<file path="src/rtl/pattern_sequencer_pkg.sv">
// Shared constants for the pattern sequencer and the pattern buffer bank:
// register addresses, field range, sequence entry layout and FSM states.
package pattern_sequencer_pkg;

  localparam int SEQ1ADR    = 0;
  localparam int SEQ2ADR    = 1;
  localparam int SEQCTRLADR = 2;

  localparam int FIRST_FIELD = 3;
  localparam int LAST_FIELD  = 26;
  localparam int NSTEPS      = 4;

  localparam int VALID_BIT = 3;
  localparam int BUF_MSB   = 2;

  localparam logic [4:0] FIRST_FP = 5'(FIRST_FIELD);
  localparam logic [4:0] LAST_FP  = 5'(LAST_FIELD);

  typedef logic [2:0] state_t;
  localparam state_t S_IDLE  = 3'd0;
  localparam state_t S_LOAD  = 3'd1;
  localparam state_t S_PLAY  = 3'd2;
  localparam state_t S_NEXT  = 3'd3;
  localparam state_t S_DRAIN = 3'd4;

  typedef struct packed {
    logic             valid;
    logic [BUF_MSB:0] buf_sel;
  } seq_entry_t;

  // Steps are packed as 4-bit nibbles, step 0 in the low nibble of SEQ1.
  function automatic seq_entry_t get_entry(input logic [15:0] seq, input logic [1:0] step);
    return seq_entry_t'(seq[{step, 2'b00} +: 4]);
  endfunction

endpackage

</file>
<file path="src/rtl/pattern_sequencer_out.sv">
// Output stage of the pattern stream: byte plus last flag with valid/ready
// hold logic. A new byte may enter whenever the slot is empty or draining.
module pat_out_reg (
  input  logic       clk,
  input  logic       rst_n,
  input  logic       i_load_req,
  input  logic [7:0] i_data,
  input  logic       i_last,
  input  logic       i_ready,
  output logic       o_load_en,
  output logic [7:0] o_data,
  output logic       o_valid,
  output logic       o_last
);

  logic [7:0] r_data;
  logic       r_valid;
  logic       r_last;
  logic       w_load;

  assign o_load_en = !r_valid || i_ready;
  assign w_load    = i_load_req && o_load_en;

  always_ff @(posedge clk or negedge rst_n) begin
    if (!rst_n) begin
      r_valid <= 1'b0;
      r_data  <= 8'd0;
      r_last  <= 1'b0;
    end else if (w_load) begin
      r_valid <= 1'b1;
      r_data  <= i_data;
      r_last  <= i_last;
    end else if (i_ready) begin
      r_valid <= 1'b0;
    end
  end

  assign o_data  = r_data;
  assign o_valid = r_valid;
  assign o_last  = r_last;

endmodule

</file>
<file path="src/rtl/pattern_sequencer.sv">
// Walks the snapshotted step list, sweeping each selected buffer's pattern
// fields into a valid/ready byte stream.
module pattern_sequencer
  import pattern_sequencer_pkg::*;
(
  input  logic       clk,
  input  logic       rst_n,
  input  logic [7:0] seq1,
  input  logic [7:0] seq2,
  input  logic [7:0] seqctrl,
  input  logic [7:0] field_byte,
  output logic [2:0] bufp,
  output logic [4:0] fieldp,
  output logic [7:0] out_data,
  output logic       out_valid,
  input  logic       out_ready,
  output logic       out_last,
  output logic       busy,
  output logic       done
);

  state_t      r_state;
  logic [1:0]  r_step;
  logic [15:0] r_seq;
  logic        r_loop;
  logic [2:0]  r_bufp;
  logic [4:0]  r_fieldp;
  logic        r_done;

  logic        w_run;
  logic        w_load_en;
  logic        w_load_req;
  logic        w_load;
  logic [1:0]  w_step_nx;
  logic        w_wrap;
  logic        w_unused_ctrl;
  seq_entry_t  w_entry0_live;
  seq_entry_t  w_entry_nx;
  seq_entry_t  w_entry0;

  assign w_run         = seqctrl[0];
  assign w_unused_ctrl = ^seqctrl[7:2];

  assign w_entry0_live = get_entry({seq2, seq1}, 2'd0);
  assign w_entry0      = get_entry(r_seq, 2'd0);
  assign w_step_nx     = r_step + 2'd1;
  assign w_wrap        = (r_step == 2'(NSTEPS - 1));
  assign w_entry_nx    = get_entry(r_seq, w_step_nx);

  assign w_load_req = (r_state == S_PLAY) && w_run;
  assign w_load     = w_load_req && w_load_en;

  // Running sequence is frozen at LOAD so later register writes cannot disturb it.
  always_ff @(posedge clk) begin
    if (r_state == S_LOAD) begin
      r_seq  <= {seq2, seq1};
      r_loop <= seqctrl[1];
    end
  end

  always_ff @(posedge clk or negedge rst_n) begin
    if (!rst_n) begin
      r_state  <= S_IDLE;
      r_step   <= 2'd0;
      r_bufp   <= 3'd0;
      r_fieldp <= FIRST_FP;
      r_done   <= 1'b0;
    end else begin
      r_done <= 1'b0;
      case (r_state)
        S_IDLE: begin
          if (w_run) r_state <= S_LOAD;
        end
        S_LOAD: begin
          r_step <= 2'd0;
          if (!w_run) begin
            r_state <= S_DRAIN;
          end else if (!w_entry0_live.valid) begin
            r_done  <= 1'b1;
            r_state <= S_IDLE;
          end else begin
            r_bufp   <= w_entry0_live.buf_sel;
            r_fieldp <= FIRST_FP;
            r_state  <= S_PLAY;
          end
        end
        S_PLAY: begin
          if (!w_run) begin
            r_state <= S_DRAIN;
          end else if (w_load) begin
            if (r_fieldp == LAST_FP) r_state <= S_NEXT;
            else                     r_fieldp <= r_fieldp + 5'd1;
          end
        end
        S_NEXT: begin
          r_step <= w_step_nx;
          if (!w_run) begin
            r_state <= S_DRAIN;
          end else if (!w_wrap && w_entry_nx.valid) begin
            r_bufp   <= w_entry_nx.buf_sel;
            r_fieldp <= FIRST_FP;
            r_state  <= S_PLAY;
          end else if (r_loop && w_entry0.valid) begin
            // Looping restarts at step 0 without revisiting LOAD, keeping the snapshot.
            r_step   <= 2'd0;
            r_bufp   <= w_entry0.buf_sel;
            r_fieldp <= FIRST_FP;
            r_state  <= S_PLAY;
          end else begin
            r_state <= S_DRAIN;
          end
        end
        S_DRAIN: begin
          if (!out_valid || out_ready) begin
            r_done  <= 1'b1;
            r_state <= S_IDLE;
          end
        end
        default: r_state <= S_IDLE;
      endcase
    end
  end

  pat_out_reg u_out (
    .clk        (clk),
    .rst_n      (rst_n),
    .i_load_req (w_load_req),
    .i_data     (field_byte),
    .i_last     (r_fieldp == LAST_FP),
    .i_ready    (out_ready),
    .o_load_en  (w_load_en),
    .o_data     (out_data),
    .o_valid    (out_valid),
    .o_last     (out_last)
  );

  assign bufp   = r_bufp;
  assign fieldp = r_fieldp;
  assign busy   = (r_state != S_IDLE);
  assign done   = r_done;

endmodule
</file>
<file path="config.mk">
export PLATFORM = ihp-sg13g2
export DESIGN_NAME = pattern_sequencer
export DESIGN_NICKNAME = d
export VERILOG_FILES = /design/src/rtl/pattern_sequencer_pkg.sv /design/src/rtl/pattern_sequencer_out.sv /design/src/rtl/pattern_sequencer.sv
export SDC_FILE = /design/constraint.sdc
export NUM_CORES = 1
export LEC_CHECK = 0
export BUFFER_PORTS_ARGS = -buffer_cell sg13g2_buf_2
export CAP_MARGIN = 30
export CELL_PAD_IN_SITES_DETAIL_PLACEMENT = 1
export CELL_PAD_IN_SITES_GLOBAL_PLACEMENT = 2
export CORE_MARGIN = 20
export CORE_UTILIZATION = 39
export CTS_CLUSTER_SIZE = 7
export DETAILED_ROUTE_END_ITERATION = 6
export PLACE_DENSITY_LB_ADDON = 0.3
export SETUP_SLACK_MARGIN = 0.4
export SYNTH_ARGS = -nofsm -noshare
export SYNTH_HDL_FRONTEND = slang
export SYNTH_HIERARCHICAL = 1
export SYNTH_SLANG_ARGS = --single-unit
</file>
<file path="constraint.sdc">
create_clock -name clk -period 3.2 [get_ports clk]
set_clock_uncertainty 0.05 [all_clocks]
set_input_delay 0.48 -clock clk [delete_from_list [all_inputs] [get_ports clk]]
set_output_delay 0.48 -clock clk [all_outputs]
set_load 0.02 [all_outputs]
</file>
==> results of run 1 <==
-- per-layer routing --
| layer | wire, um | vias to the layer above |
|---|---|---|
| Metal1 | - | 795 |
| Metal2 | 3670 | 651 |
| Metal3 | 3020 | 0 |
| Metal4 | 0 | 0 |
| Metal5 | 0 | - |
-- registers in the layout, summed over array words and instances (netlist names) --
signal         cells
r_seq             16
u_out/o_data       8
fieldp             5
bufp               3
r_state            3
r_step             2
done               1
r_loop             1
u_out/o_last       1
u_out/o_valid      1
-- how the worst max path moves through the flow --
stage	startpoint	slack, ns	depth (start not counted)	to
final	r_step[1]	1.77	5	bufp[1]
after global routing	r_step[1]	1.68	5	bufp[1]
after CTS	r_step[1]	1.75	5	bufp[1]
after detailed placement	out_ready	1.54	7	fieldp[0]
after global placement	out_ready	1.55	7	fieldp[0]
after floorplan	seqctrl[0]	1.83	6	fieldp[0]
-- through the flow --
stage	cell area (sq um)	total power [uW]	setup slack [ns]	hold WS, ns
global route	4270	1900	1.68	0.281
finish	4270	1800	1.77	0.265
detailed placement	4100	1590	1.54	0.259
floorplan	3710	1420	1.83	0.229
CTS	4270	1830	1.75	0.271
global placement	4100	1580	1.55	0.246
-- power by group through the flow --
stage | clock network (uW) | logic (uW) | registers (uW)
2_1_floorplan | 0 | 316 | 1110
3_3_place_gp | 0 | 497 | 1080
3_5_place_dp | 0 | 503 | 1090
4_1_cts | 238 | 509 | 1080
5_1_grt | 259 | 545 | 1100
6_report | 229 | 498 | 1070
-- kinds of logic after synthesis --
logic type / count (synthesis)
buf+inv: 19
simple gates: 52
mux: 35
other cells: 1
compound gates: 29
flops: 41
-- worst reg2reg max path, stage by stage, from the launching register on --
cell      delay [ns]
dfrbpq_1        0.29
mux2_2          0.23
a22oi_1         0.27
mux2_2          0.25
o21ai_1         0.10
mux2_1          0.12
-- cells in the final DEF (no fill, tap or decap), types with 2 or more instances in the layout --
master / synthesis / routed
nor3_1: 4 / 4
and2_1: 2 / 2
buf_1: 1 / 7
inv_1: 13 / 20
a21oi_1: 8 / 8
a22oi_1: 11 / 11
nand3_1: 4 / 4
buf_4: 0 / 9
tiehi: 1 / 17
nand2b_1: 7 / 7
dfrbpq_1: 41 / 41
mux2_2: 7 / 7
nor2b_1: 3 / 3
nand2_1: 7 / 7
mux2_1: 28 / 28
nand4_1: 4 / 4
nand2_2: 2 / 2
nor2_1: 13 / 13
or3_1: 2 / 2
o21ai_1: 8 / 8
buf_2: 1 / 48
-- cell type report --
type	instances	area, sq um
clock inverters	7	38.1
tie cells	17	123
clock buffers	9	131
repair buffers	55	486
fillers	579	4390
multi-input cells	116	1410
inverters	14	78.0
flip-flops and latches	41	2010
==> metrics.txt, run 1 <==
status complete, no violations; Core Footprint roughly 8700 sq um; post-synthesis mux area share 0.181; final cell count without fillers approximately 260; worst-skew pair later-pin latency roughly 0.23 ns; post-synth cell types 28; Mapped Area approximately 3600 sq um; I/O Buffers 48; hold_sp r_seq[1]; P_sw roughly 440 uW; Post-Route WL about 6700 um; Internal about 1400 uW; Cell Pwr Density about 420 nW/um^2; max_cap viols 0; Metal2 usage 0.131; Mapped Avg Cell Area slightly above 20 sq um; Crit-path slowest cell dfrbpq_1; height of the die between 100 and 150 um; critical-path cell list mux2_2 > a22oi_1 > mux2_2 > o21ai_1 > mux2_1; # diodes 0; first-pass GRT wire length ~10000 um; worst-margin pin slew 0.339 ns; final setup vio count 0; setup repair bufs after CTS 0; dpl hpwl between 5000 and 6000 um; xor and xnor fraction of the mapped netlist area 0; Hold Vio Cnt, Final 0; largest net degree at the start of global routing 9; IO Count 55; # rows 24; RSZ-0062 raised after global routing false; wire length per cell around 26 um; Sw Ratio 0.245; Hold EP r_seq[1]; Gate power share 0.276; CP Launch Type flip-flop; global placer's final weighted congestion 0.489; Yosys top cell by area dfrbpq_1; CP bufs+invs 0; Crit. End Element flip-flop; DRC 0; Final Util 0.493; CP top delay family multiplexers; most frequent cell after synthesis dfrbpq_1; top cells by count, synth dfrbpq_1 (41), mux2_1 (28), inv_1 (13), nor2_1 (13), a22oi_1 (11); Seq cells post-synth 41; initial core utilization 0.414; clock network power share 0.127; DR pass1 iterations 2; DRT antenna net count 0; WS Path Type reg -> reg; placed cells between 200 and 250; Clock Path Buffers 2; die area 18500 sq um; sequential area share after synthesis 0.560; Tmin final ~1.4 ns; Required @ worst endpoint between 3 and 4 ns; GRT overflow 0; CP max stage delay 0.29 ns; Hold-fix buffers, CTS 0; GR Util Metal4 0; FF-to-FF Start r_step[1]; Seq pwr share 0.597; Post-Synthesis Cells 177; max-fanout violation count 0; critical path's most frequent cell mux2_2; CTS Sinks 41; fraction of layout cells with a size suffix above 1 0.266; Initial DRC Count just over 40; largest family of logic cells by synthesized area multiplexers; Final nets between 200 and 300; RR Endpoint bufp[1]; number of global-route vias before repair 1581; CP max FO 7; period utilization 0.448; post-CTS sizing 0; Setup TNS Final 0 ns; Worst VDD drop between 6000 and 7000 uV; Worst Path Arrival about 1.5 ns; initial antenna violation count 0; Top Usage Layer GRT Metal2; die width roughly 140 um; vias per cell ~5.6; Max Clk Rate about 700 MHz; Tapcell Cnt 0; vias roughly 1400; Simple-Gate Fraction of Synth Area 0.130; total track usage 0.0519; max-slew violations 0; top-area cell type share of the netlist area 0.560; largest cells by area after synthesis dfrbpq_1 (56%), mux2_1 (14%), mux2_2 (3.9%), a22oi_1 (3.3%), nor2_1 (2.6%); CTS tree done; root buf cell buf_4; Primary FF master, synth dfrbpq_1; Worst R2R Path Depth 5; compound-gate portion of the synthesized area 0.0813; Reg2Reg Setup Slack 1.77 ns; Hold Path Cell Cnt 2; class of the worst hold path reg -> reg; slew margin rel. 0.865; Leak Pwr around 0.27 uW; Ys Warns 4; Max H-tree Level 3; Clock transition at path regs ~0.04 ns; area grow syn2layout 19.1%; Metal3 usage in global routing 0.0823; CTS Buf Count 9
Power figures use the tool's default switching activity.
==> inputs of run 2 (changes only) <==
- ABC_AREA: not set -> 1
- CORE_UTILIZATION: 39 -> 35
- clock period: 3.2 -> 1.5 ns (I/O delays scaled with it)
==> run 2 against run 1 <==
Compared with the run above:
- via count increased by 31%
- maximum frequency increased by 29%
- cell count increased by 39%
- largest power group unchanged
- critical path type unchanged
- synthesized cell count increased by 37%
- global-route usage about the same
- worst setup slack got worse by 1.4 ns
- register-to-register slack got worse by 1.4 ns
- critical path depth increased by 5
- final area increased by 15%
==> metrics.txt, run 2 <==
CP max stage delay 0.23 ns (was 0.29 ns); # diodes 0 (unchanged); Clock transition at path regs 0.05 ns (was 0.04 ns); Post-Route WL 8130 um (was 6680 um); sequential area share after synthesis 0.517 (was 0.560); final setup margin 0.390 ns (was 1.77 ns); period utilization 0.740 (was 0.448); initial core utilization 0.362 (was 0.414); class of the worst hold path in -> reg (was reg -> reg); Place WS 0.179 ns (was 1.54 ns); die area 21100 sq um (was 18500 sq um); wire length per cell 22.6 um (was 25.8 um); Largest register FFs 16 (unchanged); die width 145 um (was 136 um); DRC 0 (unchanged); Setup TNS Final 0 ns (unchanged); number of global-route vias before repair 2003 (was 1581); I/O Buffers 48 (unchanged); fraction of layout cells with a size suffix above 1 0.283 (was 0.266); first-pass GRT wire length 12200 um (was 10400 um); Worst VDD drop 9590 uV (was 6210 uV); Power, Total 4240 uW (was 1800 uW); GRT overflow 0 (unchanged); critical-path cell list buf_8 > nor2_2 > nand2_2 > nand3_1 > nand2_2 > nand3_1 > buf_4 > buf_2 > nand3_1 > nand2_1 (was mux2_2 > a22oi_1 > mux2_2 > o21ai_1 > mux2_1); vias 1898 (was 1446); Seq cells post-synth 41 (unchanged); Primary FF master, synth dfrbpq_1 (unchanged); Hold Path Cell Cnt 3 (was 2); Worst Path Arrival 1.18 ns (was 1.49 ns); Final Util 0.456 (was 0.493); root buf cell buf_4 (unchanged); Hold-fix buffers, CTS 0 (unchanged); dpl hpwl 5980 um (was 5190 um); CTS Buf Count 9 (unchanged); status complete, no violations (unchanged); Core Footprint 10700 sq um (was 8670 sq um); final setup vio count 0 (unchanged); most frequent cell after synthesis nand2_1 (was dfrbpq_1); Tmin final 1.11 ns (was 1.43 ns); WS Path Type reg -> reg (unchanged); Tapcell Cnt 0 (unchanged); Required @ worst endpoint 1.57 ns (was 3.26 ns); Post-Synthesis Cells 243 (was 177); worst-margin pin slew 0.263 ns (was 0.339 ns); total track usage 0.0515 (was 0.0519); height of the die 145 um (was 136 um); Final nets 390 (was 289); Hold Vio Cnt, Final 0 (unchanged); most frequent cells in the layout buf_2 (56), nand2_1 (51), dfrbpq_1 (38) (was buf_2 (48), dfrbpq_1 (41), mux2_1 (28)); Max Clk Rate 901 MHz (was 698 MHz); IO Count 55 (unchanged); slew margin rel. 0.895 (was 0.865); commonest non-fill, non-tap cell in the layout buf_2 (unchanged); CTS Sinks 41 (unchanged); Cell Pwr Density 866 nW/um^2 (was 422 nW/um^2); DRT antenna net count 0 (unchanged); CTS tree done (unchanged); Mapped Area 3880 sq um (was 3590 sq um); Crit-path slowest cell dfrbpq_2 (was dfrbpq_1); initial antenna violation count 0 (unchanged); Yosys top cell by area dfrbpq_1 (unchanged); CP Launch Type flip-flop (unchanged); top cells by count, synth nand2_1 (57), dfrbpq_1 (41), nand3_1 (31) (was dfrbpq_1 (41), mux2_1 (28), inv_1 (13), nor2_1 (13), a22oi_1 (11)); Ys Warns 4 (unchanged); max-slew violations 0 (unchanged); Max H-tree Level 3 (unchanged); CP max FO 6 (was 7); Worst R2R Path Depth 10 (was 5); top-area cell type share of the netlist area 0.517 (was 0.560); max-fanout violation count 0 (unchanged); max_cap viols 0 (unchanged); WHS 0.113 ns (was 0.265 ns); largest net degree at the start of global routing 9 (unchanged); global placer's final weighted congestion 0.491 (was 0.489); DR pass1 iterations 4 (was 2); area grow syn2layout 26.1% (was 19.1%); Mapped Avg Cell Area 16.0 sq um (was 20.3 sq um); Leak Pwr 0.352 uW (was 0.274 uW); post-synth cell types 28 (unchanged); critical path's most frequent cell nand3_1 (was mux2_2); largest cells by area after synthesis dfrbpq_1 (52%), nand2_1 (11%), nand3_1 (7.2%), mux2_1 (4.7%), nor2_1 (3.9%) (was dfrbpq_1 (56%), mux2_1 (14%), mux2_2 (3.9%), a22oi_1 (3.3%), nor2_1 (2.6%)); vias per cell 5.27 (was 5.58); Clock Path Buffers 2 (unchanged); # rows 27 (was 24); worst-skew pair later-pin latency 0.23 ns (about the same); Initial DRC Count 64 (was 41); Crit. End Element flip-flop (unchanged); RSZ-0062 raised after global routing true (was false); Largest Register r_seq (unchanged)
[run 2: cell families after synthesis]
group                  synth area share
multiplexers                     0.0467
other                           0.00187
AND/OR/NAND/NOR                   0.306
buffers and inverters            0.0831
flip-flops                        0.517
AO/OA/AOI/OAI                    0.0374
XOR/XNOR                        0.00747
[run 2: final timing paths]
path	startpoint	to	slack, ns
worst max-delay path	r_step[1]	fieldp[1]	0.39
worst min-delay path	field_byte[4]	u_out/o_data[4]	0.11
worst max register to register	r_step[1]	fieldp[1]	0.39
worst min register to register	u_out/o_data[1]	u_out/o_data[1]	0.24
max in group asynchronous	rst_n	fieldp[0]	0.97
min in group asynchronous	rst_n	u_out/o_data[1]	0.13
[run 2: worst max-delay path, delay by kind of cell, from the launching register on]
kind	cells	cell delay, ns
flip-flops	1	0.23
buffers and inverters	3	0.29
AND/OR/NAND/NOR	7	0.41
[run 2: stage by stage]
| step | std cells | cell area [sq um] |
|---|---|---|
| after global placement | 316 | 4380 |
| after floorplan | 259 | 4000 |
| after global routing | 360 | 4900 |
| after detailed placement | 316 | 4380 |
| after CTS | 341 | 4640 |
| final | 360 | 4900 |
[run 2: final cells by class]
type	instances	area (sq um)
clock inverter	7	38.1
tie	17	123
sequential	41	2010
inverter	23	145
multi-input combinational	170	1580
clock buffer	9	131
fill	790	5830
timing repair buffer	93	864
[run 2: power breakdown]
group	internal, uW	switching, uW
registers	2110	179
clock network	235	267
logic	666	786
total	3010	1230
[run 2: routing by layer]
| metal | vias up | global-route usage | wire, um |
|---|---|---|---|
| Metal1 | 1032 | - | - |
| Metal2 | 852 | 0.126 | 4400 |
| Metal5 | - | 0 | 0 |
| Metal3 | 14 | 0.0849 | 3710 |
| Metal4 | 0 | 0 | 28 |
[run 2: timing repair]
item / CTS / global route
hold endpoints to repair: 0 / 0
gates cloned: 0 / 0
setup buffers: 9 / 19
setup endpoints to repair: 19 / 31
pin swaps: 3 / 6
gates resized for setup: 8 / 23
==> inputs of run 3 (changes only) <==
- CORE_UTILIZATION: 35 -> 31
- clock period: 1.5 -> 0.9 ns (I/O delays scaled with it)
==> run 3 against run 2 <==
Compared with the run above:
- the flow now finishes with violations (setup timing)
- non-clock buffer count grew 58
- worst setup slack got worse by 0.54 ns
- combinational power grew to 3.0 times the previous value
- die area is 9.3% higher
- via count increased by 8.4%
- total power increased by 110%
- worst hold slack worse by 0.087 ns
- wire length rose by 14%
- utilization is 6.8 points higher
- register-to-register slack lost 0.54 ns
- highest routed layer unchanged
==> metrics.txt, run 3 (same netlist as run 2, synthesis figures left out) <==
Largest register FFs 16 (unchanged); DRT antenna net count 0 (unchanged); class of the worst hold path in -> reg (unchanged); IO Count 55 (unchanged); initial core utilization 0.330 (was 0.362); area grow syn2layout 59.3% (was 26.1%); status complete, but fails checks (was complete, no violations); # rows 28 (was 27); dpl hpwl 6780 um (was 5980 um); wire length per cell 22.2 um (was 22.6 um); Initial DRC Count 70 (was 64); Tmin final 1.05 ns (was 1.11 ns); Crit. End Element flip-flop (unchanged); root buf cell buf_4 (unchanged); max-slew violations 0 (unchanged); Sw Ratio 0.277 (was 0.291); Clock transition at path regs 0.05 ns (about the same); WS Path Type reg -> reg (unchanged); worst-skew pair later-pin latency 0.23 ns (about the same); total track usage 0.0553 (was 0.0515); CTS tree done (unchanged); RSZ-0062 raised after global routing true (unchanged); register area 2050 sq um (was 2010 sq um); Gate power share 0.476 (was 0.343); Worst VDD drop 22400 uV (was 9590 uV); GRT overflow 0 (unchanged); Hold Vio Cnt, Final 0 (unchanged); Max Clk Rate 952 MHz (was 901 MHz); final setup vio count 42 (was 0); vias per cell 4.92 (was 5.27); fillers 803 (was 790); # diodes 0 (unchanged); initial antenna violation count 0 (unchanged); Worst Path Arrival 1.12 ns (was 1.18 ns); first-pass GRT wire length 14400 um (was 12200 um); DRC 0 (unchanged); max_cap viols 0 (unchanged); violated checks setup timing; Cell Pwr Density 1460 nW/um^2 (was 866 nW/um^2); slew margin rel. 0.910 (was 0.895); placed instance area 4930 sq um (was 4380 sq um); clock network power share 0.094 (was 0.118); Clock Path Buffers 2 (unchanged); I/O Buffers 48 (unchanged); CP Launch Type flip-flop (unchanged); max-fanout violation count 0 (unchanged); CTS Buf Count 9 (unchanged); Required @ worst endpoint 0.97 ns (was 1.57 ns); Seq pwr share 0.431 (was 0.539); Post-Route WL 9280 um (was 8130 um); CTS Sinks 41 (unchanged); Internal 6520 uW (was 3010 uW); commonest non-fill, non-tap cell in the layout buf_1 (was buf_2); largest net degree at the start of global routing 9 (unchanged); die width 152 um (was 145 um); Core Footprint 11800 sq um (was 10700 sq um); final cell count without fillers 418 (was 360); die area 23100 sq um (was 21100 sq um); Tapcell Cnt 0 (unchanged); P_sw 2500 uW (was 1230 uW); DR pass1 iterations 4 (unchanged); worst-margin pin slew 0.226 ns (was 0.263 ns); Final Cell Area 6190 sq um (was 4900 sq um); Leak Pwr 0.362 uW (was 0.352 uW); vias 2058 (was 1898); Multi-input gate area 1730 sq um (was 1580 sq um); Final nets 448 (was 390); height of the die 152 um (was 145 um); most frequent cells in the layout buf_1 (71), buf_2 (41), nand2_1 (33) (was buf_2 (56), nand2_1 (51), dfrbpq_1 (38)); fraction of layout cells with a size suffix above 1 0.428 (was 0.283); CP max FO 5 (was 6); Max H-tree Level 3 (unchanged); period utilization 1.17 (was 0.740); final setup margin -0.151 ns (was 0.390 ns); global placer's final weighted congestion 0.507 (was 0.491); placed cells 366 (was 316); Largest Register r_seq (unchanged); number of global-route vias before repair 2248 (was 2003)
==> run 3: final timing paths <==
check / from / end / slack [ns] / cells after the start
min: seq2[0] / r_seq[8] / 0.03 / 3
max: r_state[0] / bufp[1] / -0.15 / 9
max in group asynchronous: rst_n / fieldp[3] / 0.46 / 2
max reg2reg: r_state[0] / bufp[1] / -0.15 / 9
min in group asynchronous: rst_n / u_out/o_data[0] / 0.09 / 1
min reg2reg: r_seq[9] / r_seq[9] / 0.25 / 2
==> run 3: through the flow <==
stage	hold slack, ns	setup TNS (ns)	total power, uW	utilization	setup WS (ns)
after floorplan	0.182	-0.994	5460	-	-0.126
after global placement	0.224	-1.59	6480	0.418	-0.137
after detailed placement	0.226	-2.39	6560	0.418	-0.170
after CTS	0.00498	-2.92	8700	0.499	-0.153
after global routing	0.00573	-6.70	9510	0.525	-0.235
final	0.0252	-4.22	9020	0.525	-0.151
==> run 3: layout make-up <==
type,count,share of cell area
flip-flops and latches,41,0.332
repair buffers,151,0.314
multi-input cells,170,0.280
inverters,23,0.0276
clock buffers,9,0.0211
tie cells,17,0.0199
clock inverters,7,0.00616
==> run 3: critical path, stage by stage (launching register included) <==
cell and delay [ns]:
dfrbpq_2 0.20, nor2b_2 0.14, inv_2 0.05, nor2_2 0.06, buf_2 0.10, buf_1 0.08
nand2_2 0.08, buf_1 0.09, nand3_1 0.04, nand2_1 0.05
==> run 3: power groups by stage <==
| stage | Combinational (uW) | Sequential (uW) | Clock, uW |
|---|---|---|---|
| 2_1_floorplan | 1540 | 3920 | 0 |
| 3_3_place_gp | 2670 | 3820 | 0 |
| 3_5_place_dp | 2740 | 3820 | 0 |
| 4_1_cts | 3940 | 3880 | 876 |
| 5_1_grt | 4630 | 3940 | 936 |
| 6_report | 4290 | 3880 | 845 |
==> run 3: what timing repair did <==
| item | 4_1_cts | 5_1_grt |
|---|---|---|
| setup endpoints to repair | 61 | 61 |
| resized for setup | 73 | 34 |
| gates cloned | 0 | 0 |
| pin swaps | 18 | 12 |
| setup buffers | 26 | 10 |
| hold buffers | 0 | 0 |
==> run 3: layer usage <==
layer   share of wire  routed length, um  vias to the layer above  track usage
Metal1              -                  -                     1155            -
Metal2           0.56               5230                      897        0.140
Metal3           0.43               3980                        6       0.0876
Metal4         0.0067                 62                        0            0
Metal5              0                  0                        -            0
